<file path="src/rtl/column_feeder_if.sv">
// Column feeder bus: frame control and pixel input towards the feeder,
// the 3-pixel column, the column enable and the frame status back out.
interface column_feeder_if #(
    parameter int BIT_LENGTH = 5
);
    logic                  start;
    logic                  in_valid;
    logic [BIT_LENGTH-1:0] pixel_in;
    logic [BIT_LENGTH-1:0] pixel_out0;
    logic [BIT_LENGTH-1:0] pixel_out1;
    logic [BIT_LENGTH-1:0] pixel_out2;
    logic                  enable;
    logic                  done;
    logic                  gap_err;

    // The feeder itself: takes raster pixels in, drives columns out.
    modport master (
        input  start, in_valid, pixel_in,
        output pixel_out0, pixel_out1, pixel_out2, enable, done, gap_err
    );

    // The surrounding system: supplies pixels and observes the columns.
    modport slave (
        output start, in_valid, pixel_in,
        input  pixel_out0, pixel_out1, pixel_out2, enable, done, gap_err
    );
endinterface

</file>
<file path="src/rtl/column_feeder.sv">
// Column feeder: turns a raster-order pixel stream into vertically aligned
// 3-pixel columns (rows r-2, r-1, r) for a 3x3 median filter. Two line
// buffers of depth IMG_W hold the previous two rows; the first two rows only
// fill the buffers, every later pixel emits one column a cycle after it is
// accepted.
module column_feeder #(
    parameter int BIT_LENGTH = 5,
    parameter int IMG_W      = 16,
    parameter int IMG_H      = 16
) (
    input logic              clk,
    input logic              reset,
    column_feeder_if.master  bus
);

    localparam int CW = (IMG_W > 1) ? $clog2(IMG_W) : 1;
    localparam int RW = (IMG_H > 1) ? $clog2(IMG_H) : 1;
    localparam logic [CW-1:0] COL_LAST = CW'(IMG_W - 1);
    localparam logic [RW-1:0] ROW_ONE  = RW'(1);
    localparam logic [RW-1:0] ROW_LAST = RW'(IMG_H - 1);

    typedef enum logic [1:0] {IDLE, FILL, STREAM, DONE} state_t;

    state_t                state_q, state_d;
    logic [CW-1:0]         col_q, col_d;
    logic [RW-1:0]         row_q, row_d;
    logic [BIT_LENGTH-1:0] lb0_q [IMG_W];
    logic [BIT_LENGTH-1:0] lb0_d [IMG_W];
    logic [BIT_LENGTH-1:0] lb1_q [IMG_W];
    logic [BIT_LENGTH-1:0] lb1_d [IMG_W];
    logic [BIT_LENGTH-1:0] out0_q, out0_d;
    logic [BIT_LENGTH-1:0] out1_q, out1_d;
    logic [BIT_LENGTH-1:0] out2_q, out2_d;
    logic                  enable_q, enable_d;
    logic                  done_q, done_d;
    logic                  gap_err_q, gap_err_d;
    logic                  accept;

    // Next-state logic: frame FSM, column emission, line buffer shift and raster counters.
    always_comb begin
        state_d   = state_q;
        col_d     = col_q;
        row_d     = row_q;
        lb0_d     = lb0_q;
        lb1_d     = lb1_q;
        out0_d    = out0_q;
        out1_d    = out1_q;
        out2_d    = out2_q;
        enable_d  = 1'b0;
        done_d    = done_q;
        gap_err_d = gap_err_q;
        accept    = 1'b0;

        case (state_q)
            IDLE, DONE: begin
                if (bus.start) begin
                    state_d   = FILL;
                    col_d     = '0;
                    row_d     = '0;
                    done_d    = 1'b0;
                    gap_err_d = 1'b0;
                end
            end
            FILL: begin
                if (bus.in_valid) begin
                    accept = 1'b1;
                    if (row_q == ROW_ONE && col_q == COL_LAST) begin
                        state_d = STREAM;
                    end
                end
            end
            STREAM: begin
                if (bus.in_valid) begin
                    accept   = 1'b1;
                    out0_d   = lb1_q[IMG_W-1];
                    out1_d   = lb0_q[IMG_W-1];
                    out2_d   = bus.pixel_in;
                    enable_d = 1'b1;
                    if (row_q == ROW_LAST && col_q == COL_LAST) begin
                        state_d = DONE;
                        done_d  = 1'b1;
                    end
                end else begin
                    // A stalled source ends the frame; the filter sees enable drop.
                    gap_err_d = 1'b1;
                    state_d   = DONE;
                    done_d    = 1'b1;
                end
            end
            default: state_d = IDLE;
        endcase

        if (accept) begin
            for (int i = IMG_W - 1; i > 0; i--) begin
                lb0_d[i] = lb0_q[i-1];
                lb1_d[i] = lb1_q[i-1];
            end
            lb0_d[0] = bus.pixel_in;
            lb1_d[0] = lb0_q[IMG_W-1];
            if (col_q == COL_LAST) begin
                col_d = '0;
                row_d = (row_q == ROW_LAST) ? '0 : row_q + RW'(1);
            end else begin
                col_d = col_q + CW'(1);
            end
        end
    end

    // State and output registers, cleared asynchronously by reset.
    always_ff @(posedge clk or posedge reset) begin
        if (reset) begin
            state_q   <= IDLE;
            col_q     <= '0;
            row_q     <= '0;
            for (int i = 0; i < IMG_W; i++) begin
                lb0_q[i] <= '0;
                lb1_q[i] <= '0;
            end
            out0_q    <= '0;
            out1_q    <= '0;
            out2_q    <= '0;
            enable_q  <= 1'b0;
            done_q    <= 1'b0;
            gap_err_q <= 1'b0;
        end else begin
            state_q   <= state_d;
            col_q     <= col_d;
            row_q     <= row_d;
            lb0_q     <= lb0_d;
            lb1_q     <= lb1_d;
            out0_q    <= out0_d;
            out1_q    <= out1_d;
            out2_q    <= out2_d;
            enable_q  <= enable_d;
            done_q    <= done_d;
            gap_err_q <= gap_err_d;
        end
    end

    assign bus.pixel_out0 = out0_q;
    assign bus.pixel_out1 = out1_q;
    assign bus.pixel_out2 = out2_q;
    assign bus.enable     = enable_q;
    assign bus.done       = done_q;
    assign bus.gap_err    = gap_err_q;

endmodule
</file>
<file path="src/flat_wrapper.sv">
// flat-port wrapper written by rule: the top's interface ports become plain ports
module column_feeder_flat 
#(
    parameter int BIT_LENGTH = 5,
    parameter int IMG_W      = 16,
    parameter int IMG_H      = 16
)
  (clk, reset, bus_start, bus_in_valid, bus_pixel_in, bus_pixel_out0, bus_pixel_out1, bus_pixel_out2, bus_enable, bus_done, bus_gap_err);
  column_feeder_if #(.BIT_LENGTH(BIT_LENGTH)) bus_i ();
  input logic clk;
  input logic reset;
  input wire logic [$bits(bus_i.start)-1:0] bus_start;
  input wire logic [$bits(bus_i.in_valid)-1:0] bus_in_valid;
  input wire logic [$bits(bus_i.pixel_in)-1:0] bus_pixel_in;
  output wire logic [$bits(bus_i.pixel_out0)-1:0] bus_pixel_out0;
  output wire logic [$bits(bus_i.pixel_out1)-1:0] bus_pixel_out1;
  output wire logic [$bits(bus_i.pixel_out2)-1:0] bus_pixel_out2;
  output wire logic [$bits(bus_i.enable)-1:0] bus_enable;
  output wire logic [$bits(bus_i.done)-1:0] bus_done;
  output wire logic [$bits(bus_i.gap_err)-1:0] bus_gap_err;
  assign bus_i.start = bus_start;
  assign bus_i.in_valid = bus_in_valid;
  assign bus_i.pixel_in = bus_pixel_in;
  assign bus_pixel_out0 = bus_i.pixel_out0;
  assign bus_pixel_out1 = bus_i.pixel_out1;
  assign bus_pixel_out2 = bus_i.pixel_out2;
  assign bus_enable = bus_i.enable;
  assign bus_done = bus_i.done;
  assign bus_gap_err = bus_i.gap_err;
  column_feeder #(.BIT_LENGTH(BIT_LENGTH), .IMG_W(IMG_W), .IMG_H(IMG_H)) u_core (.clk(clk), .reset(reset), .bus(bus_i));
endmodule
</file>
<file path="config.mk">
export PLATFORM = asap7
export DESIGN_NAME = column_feeder_flat
export DESIGN_NICKNAME = d
export VERILOG_FILES = /design/src/rtl/column_feeder_if.sv /design/src/rtl/column_feeder.sv /design/src/flat_wrapper.sv
export SDC_FILE = /design/constraint.sdc
export NUM_CORES = 1
export LEC_CHECK = 0
export BUFFER_PORTS_ARGS = -buffer_cell BUFx2_ASAP7_75t_R
export CAP_MARGIN = 30
export CORE_MARGIN = 2
export CORE_UTILIZATION = 40
export CORNER = WC
export DETAILED_ROUTE_END_ITERATION = 8
export GPL_ROUTABILITY_DRIVEN = 0
export GPL_TIMING_DRIVEN = 0
export PLACE_DENSITY = 0.7
export SETUP_SLACK_MARGIN = 5.0
export SLEW_MARGIN = 15
export SYNTH_ARGS = -nofsm -noshare
export SYNTH_HDL_FRONTEND = slang
export SYNTH_SLANG_ARGS = --single-unit
</file>
<file path="constraint.sdc">
# times in ps, capacitances in fF
create_clock -name clk -period 1380 [get_ports clk]
set_input_delay 276 -clock clk [delete_from_list [all_inputs] [get_ports clk]]
set_output_delay 276 -clock clk [all_outputs]
set_load 1 [all_outputs]
</file>
==> impl_metrics.py, run 1 <==
metrics = {
    "sta": {
        "finalWorstPathRequiredPeriod_ps": 565.0,
        "relSlewSlack_pct": 70.02,
        "slew_viol_final": 0,
        "setup_ws_ps": 815.0,
        "rsz0062_at_grt": "no",
        "worst_pin_slew_ps": 95.93,
        "fin_crit_sh_pct": 40.94,
        "hold_ws_ps": 81.23,
        "setup_viol": 0,
        "skew_ps": 8.905,
        "finalHoldViolations": 0,
        "max_freq_mhz": 1770,
    },
    "cells_and_area": {
        "n_antenna_cell": 0,
        "fillCellCount": 1383,
        "final_nets": 918,
        "fin_util_pct": 48.80,
        "layout-area-overhead-vs-synth_pct": 18.73,
        "drive_gt1_share_pct": 17.46,
    },
    "synth": {
        "yosys_warnings": 1,
        "ys_seq_area_share_pct": 60.70,
        "yosys.cell_count.top_type": "DFFASRHQNx1",
        "synthTopCellsByArea": "DFFASRHQNx1 (61%), AOI21x1 (15%), AND3x1 (12%), BUFx2 (2.2%), OA21x2 (1.9%)",
        "syn-cell-area_um2": 117.4,
        "netlist_instances": 672,
        "synth_top_area_cell": "DFFASRHQNx1",
        "ys.flop_type": "DFFASRHQNx1",
        "async_reset_ff_share_pct": 100.0,
        "yosys-top-cells-count": "DFFASRHQNx1 (188), AND3x1 (162), AOI21x1 (156)",
        "synth.distinct_cells": 28,
        "synth_top_area_share_pct": 60.70,
        "synth_area_per_cell_um2": 0.1747,
        "synth_seq_cells": 188,
    },
    "critical_path": {
        "crit_type": "flop to output port",
        "cpMaxStageDelayCell": "DFFASRHQNx1",
        "timing.rr.end": "u_core.bus.pixel_out0[2]$_DFFE_PP0P_",
        "startpoint": "u_core.bus.done$_DFFE_PP0P_",
        "arrival_ps": 289,
        "cp_cell_sequence": "INVx1 -> BUFx2",
        "cp.buffers_inverters": 2,
        "max_stage_delay_ps": 109,
        "r2r-start": "u_core.state_q[0]$_DFFE_PP0P_",
        "crit_path_max_fanout": 3,
        "ff2ff_setup_slack_ps": 923,
        "startpoint_type": "flop",
        "crit_family": "flip-flops",
        "endpoint_kind": "output port",
        "worst-r2r-cell-count": 6,
        "required_ps": 1104,
    },
    "global_route": {
        "top_usage_layer": "M2",
        "grt_usage_pct": 5.509,
        "grt_remaining_overflow": 0,
        "grtUsagem3_pct": 10.73,
        "grt_first_pass_wirelength_mm": 3.266,
        "grt_pass1_vias": 6498,
        "grt_max_degree": 36,
        "grt_use_m2_pct": 13.34,
        "use_m4_pct": 1.782,
    },
    "hold_path": {
        "worstHoldEndpoint": "u_core.lb0_q[51]$_DFFE_PP0P_",
        "hold_start": "u_core.lb0_q[51]$_DFFE_PP0P_",
        "hold_depth": 1,
        "min-delay-path-class": "flop to flop",
    },
    "outcome": {
        "status": "complete, no violations",
    },
    "cts": {
        "cts_resized": 0,
        "hold_buffers": 0,
        "clkLatencyLatePin_ps": 128,
        "root_buffer": "BUFx4",
        "clk_pin_slew_worst_paths_ps": 29,
        "cts_tree": "built",
        "cts_sinks": 188,
        "ctsLongestPathBuffers": 2,
        "htree_levels": 4,
        "post-cts-setup-buffer-count": 0,
        "cts-buffers-inserted": 17,
    },
    "floorplanning": {
        "rows": 62,
        "initial_core_util_pct": 41.10,
        "core_um2": 285.7,
        "io_pins": 27,
        "die_w_um": 21.13,
        "die_h_um": 21.13,
        "dieArea_um2": 446.6,
    },
    "place": {
        "io_buffers": 25,
        "hpwl_mm": 1.445,
        "dp_slack_ps": 750.3,
    },
    "detailed_routing": {
        "postRouteAntennaNets": 0,
        "wire_per_inst_um": 1.902,
        "wirelength_mm": 1.990,
        "vias_per_cell": 6.821,
        "num_vias": 7135,
        "drt_iter0_markers": 224,
        "firstDrtPassIters": 3,
        "drc_errors": 0,
    },
    "pwr": {
        "ir_worst_vdd_mv": 0.8509,
        "p_leak_nw": 1268,
        "pwr_density_cell_nw_per_um2": 2354,
    },
    "flow_run": {
        "cap_violations": 0,
    },
}
[worst reg2reg max path, delay by kind of cell, from the launching register on]
family | cells | stage delay [ps]
simple gates | 2 | 94
compound gates | 1 | 35
buf+inv | 3 | 167
flops | 1 | 127
[placed cells by master, fill, tap and decap left out, types with 2 or more instances in the layout]
cell type | synthesis | routed
TIEHIx1 | 1 | 188
AND2x2 | 3 | 3
CKINVDCx6p67 | 0 | 6
INVx4 | 0 | 6
BUFx10 | 0 | 16
BUFx3 | 20 | 20
INVx5 | 0 | 2
NAND2x1 | 18 | 18
XOR2x2 | 2 | 2
OA21x2 | 22 | 22
AOI21x1 | 156 | 156
AND3x1 | 162 | 162
OAI21x1 | 4 | 4
BUFx16f | 0 | 6
AO21x1 | 6 | 6
OR2x2 | 6 | 6
INVx1 | 28 | 27
OR3x1 | 3 | 3
BUFx2 | 36 | 61
NOR2x1 | 4 | 4
OA211x2 | 2 | 2
DFFASRHQNx1 | 188 | 188
[final cells by class]
| type | instances | area [um2] | area share, % |
|---|---|---|---|
| Buffer | 56 | 4.374 | 3.138 |
| Clock buffer | 18 | 3.543 | 2.542 |
| Clock inverter | 14 | 2.858 | 2.050 |
| Inverter | 29 | 1.327 | 0.9518 |
| Multi-Input combinational cell | 398 | 40.44 | 29.01 |
| Sequential cell | 188 | 71.27 | 51.12 |
| Tap cell | 124 | 3.616 | 2.594 |
| Tie cell | 188 | 8.223 | 5.899 |
| Timing Repair Buffer | 31 | 3.747 | 2.688 |
[cell families (layout without fill, tap and decap cells)]
| kind of cell | count (synthesis) | after routing | share of synthesized area [%] |
|---|---|---|---|
| buffers and inverters | 85 | 148 | 4.818 |
| other | 1 | 188 | 0.03725 |
| AOI/OAI and AO/OA | 194 | 194 | 18.91 |
| DFF | 188 | 188 | 60.70 |
| and+or+nand+nor | 201 | 201 | 15.12 |
| xor gates and xnor gates | 3 | 3 | 0.4098 |
[per-stage QoR]
step                instances  cell area (um2)  setup TNS (ps)  power, mW
global placement         1008            131.0          -12044     0.2318
floorplan                 859            125.6               0     0.2227
global route             1046            139.4               0     0.3383
CTS                      1046            139.4               0     0.3295
finish                   1046            139.4               0     0.3282
detailed placement       1014            133.0               0     0.2316
[state kept, by name (all words and copies together) (netlist names), 2 cells and up]
signal,count
u_core.bus.pixel_out0,5
u_core.bus.pixel_out1,5
u_core.col_q,4
u_core.lb0_q,80
u_core.bus.pixel_out2,5
u_core.lb1_q,80
u_core.state_q,2
u_core.row_q,4
[worst max path at each step]
stage	to	slack [ps]	cells past startpoint
after floorplan	u_core.bus.done$_DFFE_PP0P_	198	1
final	bus_done	815	2
after detailed placement	u_core.bus.pixel_out2[2]$_DFFE_PP0P_	750	6
after global routing	bus_done	799	2
after CTS	bus_done	809	2
after global placement	u_core.bus.pixel_out1[4]$_DFFE_PP0P_	-78	2
[where the power goes]
part	internal (mW)	total [mW]	switching, mW	leakage [nW]
Clock	0.0478	0.0996	0.0518	99.8
Combinational	0.0241	0.0543	0.0295	626
Sequential	0.154	0.174	0.0202	542
[layer usage]
| metal | share of wire, % | routed length, um |
|---|---|---|
| M2 | 40 | 790 |
| M3 | 50 | 1003 |
| M4 | 8.5 | 169 |
| M5 | 1.3 | 26 |
| M6 | 0 | 0 |
| M7 | 0 | 0 |
No activity file was read; power rests on OpenSTA's default activity.
==> inputs of run 2 (changes only) <==
Settings changed: PLACE_DENSITY 0.7 to 0.72.
Clock period 1380 ps to 478 ps, I/O delays scaled along.
==> impl_metrics.py, run 2 (synthesis gave the netlist of run 1 again) <==
metrics = {
    "outcome": {
        "status": "complete, no violations",
    },
    "global_route": {
        "grt_first_pass_wirelength_mm": 3.193,
        "grt_pass1_vias": 6252,
        "grt_max_degree": 73,
        "grt_remaining_overflow": 0,
        "grt_usage_pct": 5.419,
    },
    "cts": {
        "root_buffer": "BUFx4",
        "htree_levels": 4,
        "cts-buffers-inserted": 17,
        "clk_pin_slew_worst_paths_ps": 26,
        "ctsLongestPathBuffers": 2,
        "cts_sinks": 188,
        "cts_tree": "built",
        "clkLatencyLatePin_ps": 130,
        "cts_resized": 0,
    },
    "floorplanning": {
        "core_um2": 285.7,
        "io_pins": 27,
        "rows": 62,
        "die_h_um": 21.13,
        "dieArea_um2": 446.6,
        "initial_core_util_pct": 41.10,
        "die_w_um": 21.13,
    },
    "critical_path": {
        "startpoint": "u_core.state_q[0]$_DFFE_PP0P_",
        "crit_end": "u_core.lb0_q[0]$_DFFE_PP0P_",
        "crit_path_max_fanout": 10,
        "endpoint_kind": "flop",
        "worst_path_most_repeated_cell": "BUFx3",
        "startpoint_type": "flop",
        "arrival_ps": 540,
        "crit_family": "buffers and inverters",
        "ff2ff_setup_slack_ps": 33,
        "cp.buffers_inverters": 3,
        "cpMaxStageDelayCell": "DFFASRHQNx1",
        "crit_type": "flop to flop",
        "r2r-start": "u_core.state_q[0]$_DFFE_PP0P_",
        "crit_cells": 6,
        "required_ps": 572,
        "worst-r2r-cell-count": 6,
        "cp_cell_sequence": "BUFx3 -> XOR2x2 -> NAND2x2 -> BUFx3 -> BUFx3 -> AOI21x1",
        "timing.rr.end": "u_core.lb0_q[0]$_DFFE_PP0P_",
        "max_stage_delay_ps": 115,
    },
    "cells_and_area": {
        "top_regs": "u_core.lb0_q (80), u_core.lb1_q (80)",
        "layout-area-overhead-vs-synth_pct": 17.62,
        "fillCellCount": 1351,
        "regArea_um2": 71.27,
        "final_area_um2": 138.1,
        "n_antenna_cell": 0,
        "multiInputGateArea_um2": 40.44,
        "drive_gt1_share_pct": 18.00,
        "final_nets": 924,
        "final_cell_mix": "DFFASRHQNx1 (188), TIEHIx1 (188), AND3x1 (162)",
    },
    "sta": {
        "rsz0062_at_grt": "no",
        "setup_ws_ps": 32.63,
        "skew_ps": 9.754,
        "fin_crit_sh_pct": 93.17,
        "hold_ws_ps": 17.90,
        "finalHoldViolations": 0,
        "relSlewSlack_pct": 54.56,
        "worst_pin_slew_ps": 145.4,
        "slew_viol_final": 0,
        "finalWorstPathRequiredPeriod_ps": 445.4,
        "finalSetupTns_ps": 0,
        "max_freq_mhz": 2245,
        "setup_viol": 0,
    },
    "pwr": {
        "power_frac_comb_pct": 16.4,
        "p_int_uw": 660.8,
        "p_leak_nw": 1262,
        "switchingPower_uw": 279.0,
        "power_frac_seq_pct": 53.4,
        "ir_worst_vdd_mv": 2.506,
        "switching_share_pct": 29.65,
        "p_clk_share_pct": 30.2,
        "pwr_density_cell_nw_per_um2": 6814,
    },
    "place": {
        "dp_slack_ps": 29.07,
        "hpwl_mm": 1.389,
        "io_buffers": 25,
        "placedInstanceArea_um2": 132.1,
    },
    "detailed_routing": {
        "firstDrtPassIters": 4,
        "drt_iter0_markers": 200,
        "wirelength_mm": 1.947,
        "vias_per_cell": 6.757,
        "num_vias": 7108,
        "drc_errors": 0,
        "postRouteAntennaNets": 0,
        "wire_per_inst_um": 1.851,
    },
    "flow_run": {
        "cap_violations": 0,
    },
    "hold_path": {
        "min-delay-path-class": "input pin to async pin",
    },
}
==> run 2: cell types whose count changed in the layout (fill, tap and decap cells not counted), sizes merged <==
cell and delta:
BUF +9, CKINVDC -5, INV +2
==> run 2: layout make-up <==
type / count / share of cell area (%)
plain buffers: 56 / 3.167
clock buffers: 21 / 2.967
clock inverters: 11 / 0.8763
inverters: 29 / 1.035
multi-input cells: 398 / 29.29
flip-flops and latches: 188 / 51.60
well taps: 124 / 2.618
tie cells: 188 / 5.954
repair buffers: 37 / 2.492
==> run 2: worst min-delay path, delay by kind of cell <==
family / cells / cell delay [ps]
buffers and inverters: 3 / 92
==> run 2: routing by layer <==
metal | GRT usage, % | up-vias | wire [um]
M7 | 0 | - | 0
M6 | 0 | 0 | 0
M5 | 1.080 | 0 | 23
M4 | 1.936 | 31 | 150
M3 | 10.29 | 310 | 979
M2 | 13.27 | 4153 | 795
M1 | - | 2614 | -
==> run 2: what timing repair did <==
action                                  in CTS  in global routing
hold endpoints to repair                    32                  2
endpoints found under the setup margin       0                  8
setup buffers                                0                  3
hold buffers                                 5                  2
==> run 2: how the worst min path moves through the flow <==
stage | startpoint | end | slack (ps) | cells after the start
after floorplan | u_core.lb0_q[10]$_DFFE_PP0P_ | u_core.lb0_q[10]$_DFFE_PP0P_ | 80 | 1
after detailed placement | u_core.lb0_q[73]$_DFFE_PP0P_ | u_core.lb0_q[73]$_DFFE_PP0P_ | 82 | 1
after global placement | u_core.lb1_q[24]$_DFFE_PP0P_ | u_core.lb1_q[24]$_DFFE_PP0P_ | 81 | 1
final | reset | u_core.lb0_q[29]$_DFFE_PP0P_ | 18 | 3
after global routing | reset | u_core.lb0_q[24]$_DFFE_PP0P_ | 15 | 3
after CTS | bus_pixel_in[1] | u_core.lb0_q[76]$_DFFE_PP0P_ | 0.8 | 2
==> run 2: stage by stage <==
| step | cells | total power, mW | util (%) |
|---|---|---|---|
| after global placement | 1008 | 0.6611 | 45.88 |
| after detailed placement | 1010 | 0.6641 | 46.23 |
| after floorplan | 859 | 0.6364 | - |
| after CTS | 1047 | 0.9440 | 48.21 |
| after global routing | 1052 | 0.9705 | 48.35 |
| final | 1052 | 0.9410 | 48.35 |
==> run 2: power by group through the flow <==
stage / sequential, mW / clock, mW / combinational (mW)
CTS: 0.503 / 0.287 / 0.154
finish: 0.503 / 0.284 / 0.154
global placement: 0.512 / 0 / 0.149
global route: 0.507 / 0.299 / 0.164
detailed placement: 0.510 / 0 / 0.154
floorplan: 0.502 / 0 / 0.134
